[src/rtl/if_fetch.sv]
// Instruction-fetch stage: owns the fetch PC, issues imem reads and
// buffers returned words in a small prefetch FIFO for the ID stage.
module if_fetch #(
    parameter logic [31:0] RESET_PC = 32'h0,
    parameter logic [31:0] PC_STEP  = 32'd1,
    parameter int          DEPTH    = 2
) (
    input  logic        CLK,
    input  logic        RST,
    input  logic        W_PC,
    input  logic        S_MXPC,
    input  logic [31:0] target,
    input  logic        id_ready,
    output logic        imem_req,
    output logic [31:0] imem_addr,
    input  logic        imem_ack,
    input  logic [31:0] imem_rdata,
    output logic [31:0] instruction,
    output logic [31:0] WPC,
    output logic        inst_valid
);

    localparam int PW = $clog2(DEPTH);
    localparam int CW = $clog2(DEPTH + 1);

    localparam logic [1:0] S_IDLE = 2'd0;
    localparam logic [1:0] S_WAIT = 2'd1;
    localparam logic [1:0] S_DROP = 2'd2;

    logic [1:0]    r_state;
    logic [31:0]   r_fetch_pc;
    logic          r_req;
    logic [31:0]   r_addr;
    logic [CW-1:0] r_count;
    logic [PW-1:0] r_rd;
    logic [PW-1:0] r_wr;
    logic [31:0]   r_word [DEPTH];
    logic [31:0]   r_wpc  [DEPTH];

    logic          w_redirect;
    logic          w_pop;
    logic          w_push;
    logic [31:0]   w_after_pop;
    logic          w_issue_ok;
    logic          w_chain_ok;
    logic [31:0]   w_next_pc;

    assign inst_valid  = (r_count != '0);
    assign w_redirect  = W_PC & S_MXPC;
    assign w_pop       = inst_valid & id_ready;
    assign w_push      = (r_state == S_WAIT) & imem_ack & ~w_redirect;
    assign w_after_pop = 32'(r_count) - {31'b0, w_pop};
    // A slot is reserved at issue time, so a push can never overflow.
    assign w_issue_ok  = w_after_pop < 32'(DEPTH);
    assign w_chain_ok  = (w_after_pop + 32'd1) < 32'(DEPTH);
    assign w_next_pc   = r_fetch_pc + PC_STEP;

    always_ff @(posedge CLK) begin
        if (RST) begin
            r_state    <= S_IDLE;
            r_fetch_pc <= RESET_PC;
            r_req      <= 1'b0;
            r_addr     <= RESET_PC;
            r_count    <= '0;
            r_rd       <= '0;
            r_wr       <= '0;
        end else begin
            if (w_redirect) begin
                r_count    <= '0;
                r_rd       <= '0;
                r_wr       <= '0;
                r_fetch_pc <= target;
            end else begin
                r_count <= CW'(w_after_pop + {31'b0, w_push});
                if (w_pop)
                    r_rd <= r_rd + 1'b1;
                if (w_push) begin
                    r_wr       <= r_wr + 1'b1;
                    r_fetch_pc <= w_next_pc;
                end
            end

            case (r_state)
                S_IDLE: begin
                    if (!w_redirect && w_issue_ok) begin
                        r_state <= S_WAIT;
                        r_req   <= 1'b1;
                        r_addr  <= r_fetch_pc;
                    end
                end
                S_WAIT: begin
                    if (imem_ack) begin
                        if (!w_redirect && w_chain_ok) begin
                            r_addr <= w_next_pc;
                        end else begin
                            r_state <= S_IDLE;
                            r_req   <= 1'b0;
                        end
                    end else if (w_redirect) begin
                        // Request stays up; its data is thrown away.
                        r_state <= S_DROP;
                    end
                end
                S_DROP: begin
                    if (imem_ack) begin
                        r_state <= S_IDLE;
                        r_req   <= 1'b0;
                    end
                end
                default: begin
                    r_state <= S_IDLE;
                    r_req   <= 1'b0;
                end
            endcase
        end
    end

    always_ff @(posedge CLK) begin
        if (!RST && w_push) begin
            r_word[r_wr] <= imem_rdata;
            r_wpc[r_wr]  <= r_addr + PC_STEP;
        end
    end

    assign imem_req    = r_req;
    assign imem_addr   = r_addr;
    assign instruction = inst_valid ? r_word[r_rd] : 32'h0;
    assign WPC         = inst_valid ? r_wpc[r_rd]  : 32'h0;

endmodule

[config.mk]
export PLATFORM = ihp-sg13g2
export DESIGN_NAME = if_fetch
export DESIGN_NICKNAME = d
export VERILOG_FILES = /design/src/rtl/if_fetch.sv
export SDC_FILE = /design/constraint.sdc
export NUM_CORES = 1
export LEC_CHECK = 0
export BUFFER_PORTS_ARGS = -buffer_cell sg13g2_buf_2
export CAP_MARGIN = 20
export CORE_UTILIZATION = 63
export CTS_CLUSTER_SIZE = 8
export DETAILED_ROUTE_END_ITERATION = 12
export PLACE_DENSITY = 0.91
export SETUP_SLACK_MARGIN = 0.5
export SYNTH_ARGS = -nofsm -noshare
export SYNTH_HDL_FRONTEND = slang
export SYNTH_SLANG_ARGS = --single-unit
[constraint.sdc]
create_clock -name CLK -period 3.9 [get_ports CLK]
set_clock_uncertainty 0.1 [all_clocks]
set_input_delay 0.78 -clock CLK [delete_from_list [all_inputs] [get_ports CLK]]
set_output_delay 0.78 -clock CLK [all_outputs]
set_load 0.01 [all_outputs]
; ---- Word level (Yosys, flattened, before mapping)
; Memories as Yosys holds them, arrays and structs flattened. A register that Yosys moved wholly into a read port is not among the register bits.
; Index checks and enable logic that the tools add are counted.
; W data, S select, Z words.
[word_totals]
wordCells = 70
regBits = 71
in_bits = 70
memories = 2
mem_bits_rw = 128
output_inout_bits = 98
[classes]
eq_ne = 9
reduce_logical = 13
order_cmp = 2
bitwise = 5
n_mux = 25
n_addsub = 7
[memory_table]
columns = name, depth, width, rd, rd_ports_with_merged_regs, wr, line_no
row1 = r_word, 2, 32, 1, 1, 1, 37  ; logic [31:0] r_word [DEPTH];
row2 = r_wpc, 2, 32, 1, 1, 1, 38  ; logic [31:0] r_wpc [DEPTH];
[op_table]
columns = operator, count
row1 = $mux W32, 7
row2 = $add A32 B1 Y32 const B, 2
row3 = $lt A32 B2 Y1 const B, 2
row4 = $pmux W32 S2, 1
row5 = $reduce_and A4 Y1, 3
row6 = $mux W1, 10
row7 = $mux W2, 5
row8 = $ne A2 B2 Y1 const B, 4
row9 = $ne A3 B3 Y1 const B, 2
row10 = $pmux W2 S3, 1
row11 = $reduce_bool A2 Y1, 3
row12 = $add A3 B2 Y4 const B, 1
row13 = $and A1 B1 Y1, 4
row14 = $logic_and A1 B1 Y1, 3
row15 = $pmux W1 S3, 1
row16 = $sub A2 B1 Y3, 1
row17 = $add A1 B1 Y1 const B, 2
row18 = $add A2 B2 Y2, 1
row19 = $eq A2 B1 Y1 const B, 1
row20 = $eq A2 B2 Y1 const B, 1
row21 = $logic_not A1 Y1, 2
row22 = $logic_not A2 Y1, 1
row23 = $ne A2 B1 Y1 const B, 1
row24 = $reduce_or A2 Y1, 1
row25 = $not A1 Y1, 1

; ---- Logic depth before layout (Yosys ltp)
; Gate-level depths: netlist (run 1).
[depth]
word_depth = 9
mapped_depth = 10
ltp_nobuf = 5

; ---- Worst setup path after synthesis (run 1)
; No wires, ideal clock.
[synth_path]
path_type = input-to-reg
start = in imem_ack
end = mem r_wpc[1][0]
arrival_time_ns = 1.615
setup_slack_ns = 2.063
setup_time_ns = 0.122
path_stages = 8
required_time_ns = 3.678
n_path_buf = 4
cell_sequence = buf_8 nand3b_1 buf_2 nor3_1 and2_1 buf_2 buf_2 mux2_1
[synth_between]
elab_chain_len = 5
[synth_lines]
columns = element, line_no
row1 = start: declaration, 16  ; input logic imem_ack,
row2 = $and A1 B1 Y1 (2 in series), 51  ; assign w_push = (r_state == S_WAIT) & imem_ack & ~w_redirect;
row3 = $logic_and A1 B1 Y1, 119  ; if (!RST && w_push) begin
row4 = $mux W1, 119
row5 = $mux W1 (not written as such), 121  ; r_wpc[r_wr] <= r_addr + PC_STEP;
row6 = end: declaration, 38
; Every way passes these cells.

; ---- Worst setup path after layout (run 1)
[layout_path]
start = reg r_count[0]
end = out WPC[22]
[layout_between]
elab_chain_len = 2
[layout_lines]
columns = element, line_no
row1 = start: declaration, 34  ; logic [CW-1:0] r_count;
row2 = start signal: assignment, 74  ; r_count <= CW'(w_after_pop + {31'b0, w_push});
row3 = $reduce_bool A2 Y1, 48  ; assign inst_valid = (r_count != '0);
row4 = $mux W32, 128  ; assign WPC = inst_valid ? r_wpc[r_rd] : 32'h0;
row5 = end: declaration, 19  ; output logic [31:0] WPC,
; Every way passes these cells.

==> key figures, run 1 <==
Timing
  – Setup violations, final: 0
  – Final Slew Violations: 0
  – Final setup TNS: 0 ns
  – Pins over their fanout limit: 1
  – Unrepaired setup endpoints after global routing: false
  – Fin. Hold Viols: 0
  – Worst-Margin Slew: between 0.4 and 0.5 ns
  – Final Cycle Share: 0.707
  – Max-slew headroom: 0.809
  – Clock period minus worst slack: 2.76 ns
  – FMAX: 0.363 GHz

Critical path
  – CP endpoint kind: output port
  – Worst path bufs/invs: 4
  – RR Startpoint: r_state[0]
  – Crit path from: r_count[0]
  – Slowest CP cell: nor2_1
  – Slowest cell delay on critical path: approximately 0.4 ns
  – CP arrival: 1.88 ns
  – Critical Path RT: between 3 and 4 ns
  – Worst-path fanout max: 8
  – CP Cell Sequence: nor2_1 > buf_1 > buf_1 > buf_1 > a21oi_1 > buf_2
  – Stages on the worst setup path: 6
  – CP top delay family: buffers and inverters
  – Reg2reg end: r_word[0][15]
  – R2R depth: 7
  – Startpoint types: flip-flop
  – Critical path's most frequent cell: buf_1
  – FF-to-FF setup slack: about 1.6 ns
  – WS Path Type: flip-flop to output port

Cells and area
  – Fin nets: approximately 1,600
  – Footprint of the multi-input gates: between 0.008 and 0.009 mm2
  – Fillers: between 1,000 and 1,500
  – # diodes: 0
  – Share of layout cells above drive strength 1: 0.146
  – Sequential Area: between 0.009 and 0.01 mm2
  – Post-route cell area: around 0.024 mm2
  – Area Growth Syn to Fin: 19.1%
  – Commonest non-fill, non-tap cells in the layout: dfrbpq_1 (200), tiehi (200), a21oi_1 (178)

Placement
  – DP Area: around 0.022 mm2
  – PortBufs: about 170
  – GP Congestion: 0.514
  – Final HPWL DP: 30,200 um

Drt
  – DR vias: between 9,000 and 10,000
  – Drt first pass iters: 5
  – Antenna-violating nets left: 0
  – DRC Markers: 0
  – Number of vias per cell: 5.88
  – Initial drt markers: 536
  – DR WL/cell: around 26 um
  – Final wirelength: between 40,000 and 50,000 um

Min path
  – Hold Path End: r_wpc[1][31]
  – Hold Crit Class: flip-flop to flip-flop
  – Origin of the worst min-delay path: r_wpc[1][31]
  – Hold path depth: 2

Synthesis
  – Yosys warnings: 1
  – Synth Flop Type: dfrbpq_1
  – Avg Inst Size Synth: about 17 um2
  – Seq/Total Area, Yosys: 0.492
  – Synth Register Bits: 200
  – Count of different cell masters after synthesis: 33
  – Cells after Synth: around 1,200
  – Post-Synthesis Cell Area: about 0.02 mm2

Clocking
  – Worst skew pair latency: 0.37 ns
  – CTS Buf Count: 49
  – CTS tree: done
  – Setup Fix Bufs, Post-CTS: 0
  – Clk slew on worst S/H paths: ~0.030 ns
  – # resized after CTS: 0
  – CTS Buffer Depth: 3
  – Clock tree root buffer cell: buf_8
  – Clock sink total: 200
  – H-tree Lvls: 5
  – CTS Hold Buffers Added: 0

Global route
  – Vias in the first global route: 9,205
  – GRT Total Usage: 0.117
  – Metal2 GRT Util: 0.308
  – GR Metal4 Demand/Resource: 0.00185
  – Largest net degree at the start of global routing: 17
  – Metal3 Use GR: 0.172
  – Initial antenna violation count: 0
  – First-pass GRT wire length: just over 60,000 um
  – Grt peak-use layer: Metal2
  – Total gr overflow: 0

Pwr
  – Max rail drop VDD: roughly 3200 uV
  – Leak: roughly 600 nW
  – Pwr/cell area: approximately 250 mW/mm2

Die
  – Die Y: roughly 210 um
  – Tap Count: 0
  – IO Pins: 168
  – Die area: 0.0453 mm2
  – FP Rows: 46
  – Starting density of the core: 0.647
  – Total core area: approximately 0.031 mm2
  – Die W: around 210 um

Run status
  – Outcome: complete, but fails checks
  – Failing checks: fanout limit

Job
  – Max_cap viols: 0
synth_stat cells (2+ instances only):
| master | number | area share |
|---|---|---|
| a21oi_1 | 178 | 0.081 |
| a221oi_1 | 2 | 0.0015 |
| and2_1 | 10 | 0.0046 |
| and3_1 | 6 | 0.0038 |
| and4_1 | 9 | 0.0066 |
| buf_1 | 54 | 0.020 |
| buf_2 | 29 | 0.013 |
| buf_4 | 19 | 0.014 |
| buf_8 | 22 | 0.026 |
| dfrbpq_1 | 200 | 0.49 |
| inv_1 | 18 | 0.0049 |
| mux2_1 | 67 | 0.061 |
| nand2_1 | 89 | 0.032 |
| nand2b_1 | 66 | 0.030 |
| nand3_1 | 25 | 0.011 |
| nand4_1 | 19 | 0.010 |
| nor2_1 | 113 | 0.041 |
| nor2b_1 | 4 | 0.0018 |
| nor3_1 | 50 | 0.023 |
| nor3_2 | 4 | 0.0033 |
| nor4_1 | 17 | 0.0093 |
| nor4_2 | 7 | 0.0076 |
| o21ai_1 | 55 | 0.025 |
| or4_1 | 4 | 0.0029 |
| xnor2_1 | 66 | 0.048 |
| xor2_1 | 30 | 0.022 |
sequential cells by signal (all words and copies together) (netlist names), named ones only:
signal	flops
r_word	64
imem_addr	32
r_wpc	64
imem_req	1
r_count	2
r_state	2
r_wr	1
r_fetch_pc	32
r_rd	1
power by group:
| group | switching (W) | internal, W |
|---|---|---|
| Combinational | 0.000306 | 0.000273 |
| Sequential | 0.000189 | 0.00330 |
| Clock | 0.000631 | 0.00122 |
logic make-up after synthesis:
group	Yosys count	synth area share
AOI/OAI and AO/OA	235	0.108
and+or+nand+nor	429	0.192
muxes	67	0.0610
DFF	200	0.492
buffers and inverters	142	0.0777
other	1	0.000364
xor gates and xnor gates	96	0.0699
routing by layer:
metal   wire (um)  up-vias
Metal5         12        -
Metal4       1460        2
Metal3      16600      254
Metal2      22200     4271
Metal1          -     4712
worst max path at each step:
stage,end,slack [ns]
after detailed placement,r_word[0][21],1.11
after global routing,WPC[22],0.95
after global placement,r_word[0][16],1.24
final,WPC[22],1.14
after CTS,WPC[22],1.08
after floorplan,r_wpc[1][0],2.06
tightest hold or removal path, cell delays in order (launching register included):
cell and delay (ns):
dfrbpq_1 0.18, nor2_1 0.06, a21oi_1 0.03
per-stage QoR:
step / hold slack, ns / worst slack [ns] / utilization / cells / total power, W
after CTS: 0.207 / 1.08 / 0.770 / 1571 / 0.00592
final: 0.207 / 1.14 / 0.770 / 1571 / 0.00592
after detailed placement: 0.196 / 1.11 / 0.720 / 1514 / 0.00406
after global placement: 0.191 / 1.24 / 0.720 / 1514 / 0.00401
after global routing: 0.218 / 0.951 / 0.770 / 1571 / 0.00611
after floorplan: 0.181 / 2.06 / - / 1369 / 0.00386
area by class of cell:
class,count,share of cell area
Timing Repair Buffer,269,0.0951
Tie cell,200,0.0612
Sequential cell,200,0.413
Inverter,18,0.00413
Clock buffer,49,0.0634
Multi-Input combinational cell,827,0.361
Clock inverter,8,0.00184
Power figures use the tool's default switching activity.
==> run 2, diff against run 1 <==
Settings changed: ABC_AREA set to 1, CORE_UTILIZATION 63 to 57, PLACE_DENSITY 0.91 to 0.84.
Clock period 3.9 ns to 2.7 ns, I/O delays scaled along.
==> run 2 against run 1 <==
The flow finishes with violations (fanout limit, setup timing). Clock power increased by 46%. First-iteration DRC count increased by 110%. Total power increased by 47%. Largest power group unchanged. Design area increased by 8.3%. Wire length increased by 29%. Hold slack got worse by 0.0061 ns.
==> key figures, run 2 <==
Timing
  – Unrepaired setup endpoints after global routing: true
  – Worst-Margin Slew: 0.426 ns
  – Final Cycle Share: 1.05
  – Max-slew headroom: 0.830
  – Pins over their fanout limit: 1
  – FMAX: 0.354 GHz
  – Fin. Hold Viols: 0
  – Final Slew Violations: 0
  – Setup violations, final: 8
  – Post-route setup slack: -0.125 ns
  – Final setup TNS: -0.562 ns
  – Clock period minus worst slack: between 2 and 3 ns

Drt
  – Final wirelength: a little over 50,000 um
  – Number of vias per cell: just over 6
  – Drt first pass iters: 5
  – DR vias: between 10,000 and 15,000
  – DR WL/cell: between 20 and 30 um
  – DRC Markers: 0
  – Antenna-violating nets left: 0
  – Initial drt markers: around 1,100

Placement
  – GP Congestion: 0.540
  – DP Area: about 0.022 mm2
  – Dpl cells: approximately 1,600
  – Pre-CTS WS: -0.0712 ns
  – PortBufs: 167
  – Final HPWL DP: about 31,000 um

Critical path
  – Critical path's most frequent cell: buf_1
  – Slowest cell delay on critical path: 0.19 ns
  – Slowest CP cell: dfrbpq_2
  – CP arrival: 2.97 ns
  – Worst path bufs/invs: 16
  – CP top delay family: buffers and inverters
  – Critical Path RT: approximately 2.9 ns
  – WS Path Type: flip-flop to flip-flop
  – Startpoint types: flip-flop
  – Worst-path fanout max: 2
  – CP endpoint kind: flip-flop

Clocking
  – Clock sink total: 200
  – H-tree Lvls: 5
  – CTS Buf Count: about 50
  – Clk slew on worst S/H paths: around 0.03 ns
  – CTS tree: done
  – Worst skew pair latency: about 0.38 ns
  – Clock tree root buffer cell: buf_8
  – CTS Buffer Depth: 3
  – CTS Hold Buffers Added: 0

Cells and area
  – Post-Layout Cell Count: roughly 1,900
  – Biggest regs: r_word x64, r_wpc x64
  – Area Growth Syn to Fin: 37.3%
  – Fin nets: between 1,500 and 2,000
  – Most common cell after layout, fill and taps aside: buf_1
  – Commonest non-fill, non-tap cells in the layout: buf_1 (257), buf_2 (227), tiehi (200)
  – Share of layout cells above drive strength 1: 0.205
  – Post-route cell area: 0.0257 mm2
  – # diodes: 0

Synthesis
  – Synth Flop Type: dfrbpq_1
  – Seq/Total Area, Yosys: 0.524
  – Post-Synthesis Cell Area: 0.0187 mm2
  – Synth top area share: 0.524
  – Top-count cell post-synth: dfrbpq_1
  – Avg Inst Size Synth: 15.3 um2
  – Cells after Synth: around 1,200
  – Count of different cell masters after synthesis: 29
  – Synth Register Bits: 200
  – Yosys warnings: 1
  – Top cell type by total area after synthesis: dfrbpq_1
  – Most instantiated cells after synthesis: dfrbpq_1 (200), a21oi_1 (192), inv_1 (163)
  – Top cells by area, synth: dfrbpq_1 (52%), a21oi_1 (9.3%), o21ai_1 (6.3%), nand2_1 (5.4%), inv_1 (4.7%)

Run status
  – Failing checks: fanout limit, setup timing
  – Outcome: complete, but fails checks

Pwr
  – P_int: 0.00692 W
  – Sw Pwr: 0.00180 W
  – Pwr/cell area: 339 mW/mm2
  – Net Sw Frac: 0.206
  – Gate power share: 0.117
  – Seq pwr share: 0.571
  – Max rail drop VDD: between 9000 and 10,000 uV
  – Leak: a little over 600 nW
  – Clock Power Share: 0.312

Job
  – Max_cap viols: 0

Global route
  – Vias in the first global route: 10,534
  – First-pass GRT wire length: roughly 70,000 um
  – Total gr overflow: 0
  – Initial antenna violation count: 0
  – Largest net degree at the start of global routing: 17
  – GRT Total Usage: 0.128

Die
  – Die Y: 216 um
  – Starting density of the core: 0.583
  – Tap Count: 0
  – Total core area: ~0.032 mm2
  – IO Pins: 168
  – Die W: between 200 and 250 um
  – Die area: between 0.04 and 0.05 mm2
  – FP Rows: 47

Min path
  – Hold Crit Class: flip-flop to flip-flop
run 2: changes by cell type in the layout (fill, tap and decap cells not counted), moves of 31 or more:
cell | previous run | this run
o21ai_1 | 55 | 130
nor3_1 | 50 | 2
nand2_1 | 89 | 120
inv_1 | 26 | 166
mux2_1 | 67 | 21
buf_2 | 167 | 227
a22oi_1 | 0 | 31
nand2b_1 | 66 | 3
buf_1 | 102 | 257
run 2: stage by stage:
step           power [W]  hold slack (ns)  utilization
2_1_floorplan    0.00554            0.179            -
3_3_place_gp     0.00584            0.190        0.687
3_5_place_dp     0.00590            0.193        0.687
4_1_cts          0.00859            0.203        0.772
5_1_grt          0.00899            0.194        0.801
6_report         0.00872            0.201        0.801
run 2: what timing repair did:
item,in CTS,in global routing
endpoints found under the hold margin,0,0
setup buffers,147,66
pin swaps,26,61
setup endpoints to repair,59,153
gates resized for setup,24,112
run 2: final timing paths:
check | start | to | slack, ns | cells after the start
min | r_word[1][0] | r_word[1][0] | 0.20 | 2
max | imem_addr[1] | r_wpc[1][14] | -0.13 | 27
max reg2reg | imem_addr[1] | r_wpc[1][14] | -0.13 | 27
min reg2reg | r_word[1][0] | r_word[1][0] | 0.20 | 2
run 2: logic make-up (layout without fill, tap and decap cells):
kind of cell              after synthesis  count (layout)  synth area share
xor gates and xnor gates               45              45            0.0349
buffers and inverters                 244             725            0.0840
DFF                                   200             200             0.524
and+or+nand+nor                       326             326             0.140
muxes                                  21              21            0.0204
AOI/OAI and AO/OA                     382             382             0.196
other                                   1             200          0.000388
run 2: worst min-delay path: cells and delay by family (launching register included):
kind                   cells  cell delay (ns)
flip-flops                 1             0.16
buffers and inverters      1             0.04
AO/OA/AOI/OAI              1             0.06
run 2: power by group through the flow:
stage               registers (W)  logic, W  clock network, W
floorplan                 0.00493  0.000611                 0
global placement          0.00497  0.000871                 0
detailed placement        0.00499  0.000911                 0
CTS                       0.00496  0.000931           0.00270
global route              0.00501   0.00113           0.00285
finish                    0.00498   0.00102           0.00272
run 2: metal layers:
metal	wire, um	part of all wire	GRT usage	vias to the layer above
Metal5	17	0.00033	0	-
Metal2	24400	0.47	0.331	5355
Metal1	-	-	-	5362
Metal4	7330	0.14	0.0150	12
Metal3	20200	0.39	0.183	925
run 2: final cells by class:
class	count	area, um2
clock buffers	50	1510
repair buffers	504	4330
flip-flops and latches	200	9810
tie cells	200	1450
inverters	163	900
multi-input cells	774	7640
fillers	1111	6380
clock inverters	8	43.5
==> run 3, diff against run 2 <==
Settings changed: ABC_AREA 1 to not set, CORE_UTILIZATION 57 to 58, SLEW_MARGIN set to 20.
==> run 3 against run 2 <==
The flow finishes with violations (fanout limit). Flip-flop and latch count unchanged. Largest power group unchanged. Combinational power decreased by 20%. Critical path depth decreased by 20. Worst setup slack improved by 0.74 ns. Hold slack improved by 0.0024 ns. Sequential share of layout area increased by 2.8 points. Via count decreased by 22%. Total power decreased by 2.3%. Core utilization decreased by 8.9 points. Sequential power increased by 1%.
==> key figures, run 3 (synthesis results as in run 1) <==
Die
  – FP Rows: between 40 and 50
  – Tap Count: 0
  – Starting density of the core: 0.594
  – Die area: approximately 0.05 mm2
  – IO Pins: approximately 170
  – Die W: between 200 and 250 um
  – Die Y: between 200 and 250 um
  – Total core area: roughly 0.034 mm2

Min path
  – Origin of the worst min-delay path: r_wpc[0][12]
  – Hold Crit Class: flip-flop to flip-flop

Timing
  – Final setup TNS: 0 ns
  – Final Cycle Share: 0.772
  – Min Hold Slack: 0.203 ns
  – Unrepaired setup endpoints after global routing: false
  – Worst-Margin Slew: between 0.3 and 0.4 ns
  – Clock period minus worst slack: around 2.1 ns
  – Fin. Hold Viols: 0
  – FMAX: between 0.4 and 0.5 GHz
  – Pins over their fanout limit: 1
  – Final Slew Violations: 0
  – Max-slew headroom: 0.849
  – Setup violations, final: 0

Pwr
  – Max rail drop VDD: 5300 uV
  – Leak: about 760 nW
  – Pwr/cell area: ~360 mW/mm2
  – Tot Pwr: 0.00852 W

Cells and area
  – Biggest regs: r_word x64, r_wpc x64
  – Commonest non-fill, non-tap cells in the layout: tiehi (200), dfrbpq_1 (199), a21oi_1 (178)
  – Fin nets: between 1,500 and 2,000
  – # diodes: 0
  – Post-route cell area: 0.0239 mm2
  – Area Growth Syn to Fin: 19.8%
  – Fillers: roughly 1,500
  – Post-Layout Cell Count: 1,584
  – Most common cell after layout, fill and taps aside: tiehi
  – Share of layout cells above drive strength 1: 0.153

Clocking
  – CTS Buffer Depth: 3
  – Clk slew on worst S/H paths: approximately 0.030 ns
  – CTS Hold Buffers Added: 0
  – Worst skew pair latency: between 0.3 and 0.4 ns
  – Clock sink total: 200
  – Clock tree root buffer cell: buf_8
  – H-tree Lvls: 5
  – CTS Buf Count: 49
  – CTS tree: done

Placement
  – Final HPWL DP: 29,500 um
  – DP Area: approximately 0.022 mm2
  – Dpl cells: 1,525
  – PortBufs: about 170
  – GP Congestion: between 0.5 and 0.6

Global route
  – Largest net degree at the start of global routing: 17
  – First-pass GRT wire length: roughly 59,000 um
  – Total gr overflow: 0
  – Initial antenna violation count: 0
  – GRT Total Usage: 0.103
  – Vias in the first global route: slightly above 9,000

Drt
  – Number of vias per cell: approximately 5.7
  – DR vias: 9,063
  – Initial drt markers: 508
  – DRC Markers: 0
  – Final wirelength: approximately 38,000 um
  – Drt first pass iters: 5
  – Antenna-violating nets left: 0
  – DR WL/cell: about 24 um

Critical path
  – CP arrival: roughly 1.4 ns
  – RR Startpoint: r_fetch_pc[8]
  – Critical Path RT: about 2.1 ns
  – Crit path from: r_count[1]
  – Startpoint types: flip-flop
  – CP endpoint kind: output port
  – Worst-path fanout max: 8
  – WS Path Type: flip-flop to output port

Run status
  – Outcome: complete, but fails checks
  – Failing checks: fanout limit

Job
  – Max_cap viols: 0
-- run 3: cell types whose count changed in the layout (fill, tap and decap cells not counted), sizes merged, moves of 22 or more --
cell    change
inv       -145
nand2b     +62
nand2      -52
nor3       +38
xor2       +22
a221oi     -24
o21ai      -75
a22oi      -31
xnor2      +29
mux2       +46
buf       -223
-- run 3: worst paths after layout --
check,end,slack (ns),cells after the start
setup / recovery,WPC[15],0.62,7
hold / removal,r_wpc[0][12],0.20,2
setup reg to reg,r_fetch_pc[29],0.85,7
hold reg to reg,r_wpc[0][12],0.20,2
-- run 3: area by class of cell --
cell class | count | area (um2) | area share
Tie cell | 200 | 1450 | 0.0608
Inverter | 18 | 98.0 | 0.00410
Sequential cell | 200 | 9800 | 0.410
Timing Repair Buffer | 282 | 2400 | 0.101
Clock buffer | 49 | 1500 | 0.0630
Clock inverter | 8 | 43.5 | 0.00182
Multi-Input combinational cell | 827 | 8580 | 0.359
-- run 3: timing repair --
action | CTS | global route
gates resized for setup | 4 | 4
hold endpoints to repair | 0 | 0
setup endpoints to repair | 26 | 16
setup buffers | 0 | 2
pin swaps | 0 | 1
-- run 3: power breakdown --
part           total, W  internal [W]  switching (W)
clock network   0.00266       0.00177       0.000893
registers       0.00503       0.00477       0.000264
logic          0.000821      0.000399       0.000422
total           0.00852       0.00694        0.00158
-- run 3: metal layers --
layer,share of wire,track usage,wire length [um],vias up
Metal3,0.45,0.163,17000,224
Metal1,-,-,-,4737
Metal2,0.52,0.259,19800,4100
Metal4,0.033,0.00127,1250,2
Metal5,0.00011,0,4,-
-- run 3: worst max-delay path, stage by stage, from the launching register on --
cell      delay (ns)
dfrbpq_1        0.23
nor2_2          0.10
buf_8           0.10
buf_1           0.08
buf_1           0.18
buf_1           0.21
a21oi_1         0.08
buf_2           0.10
-- run 3: metrics by stage --
stage	utilization	setup slack, ns
final	0.712	0.615
after global routing	0.712	0.505
after CTS	0.711	0.499
after detailed placement	0.664	0.595
after global placement	0.664	0.641
after floorplan	-	1.10
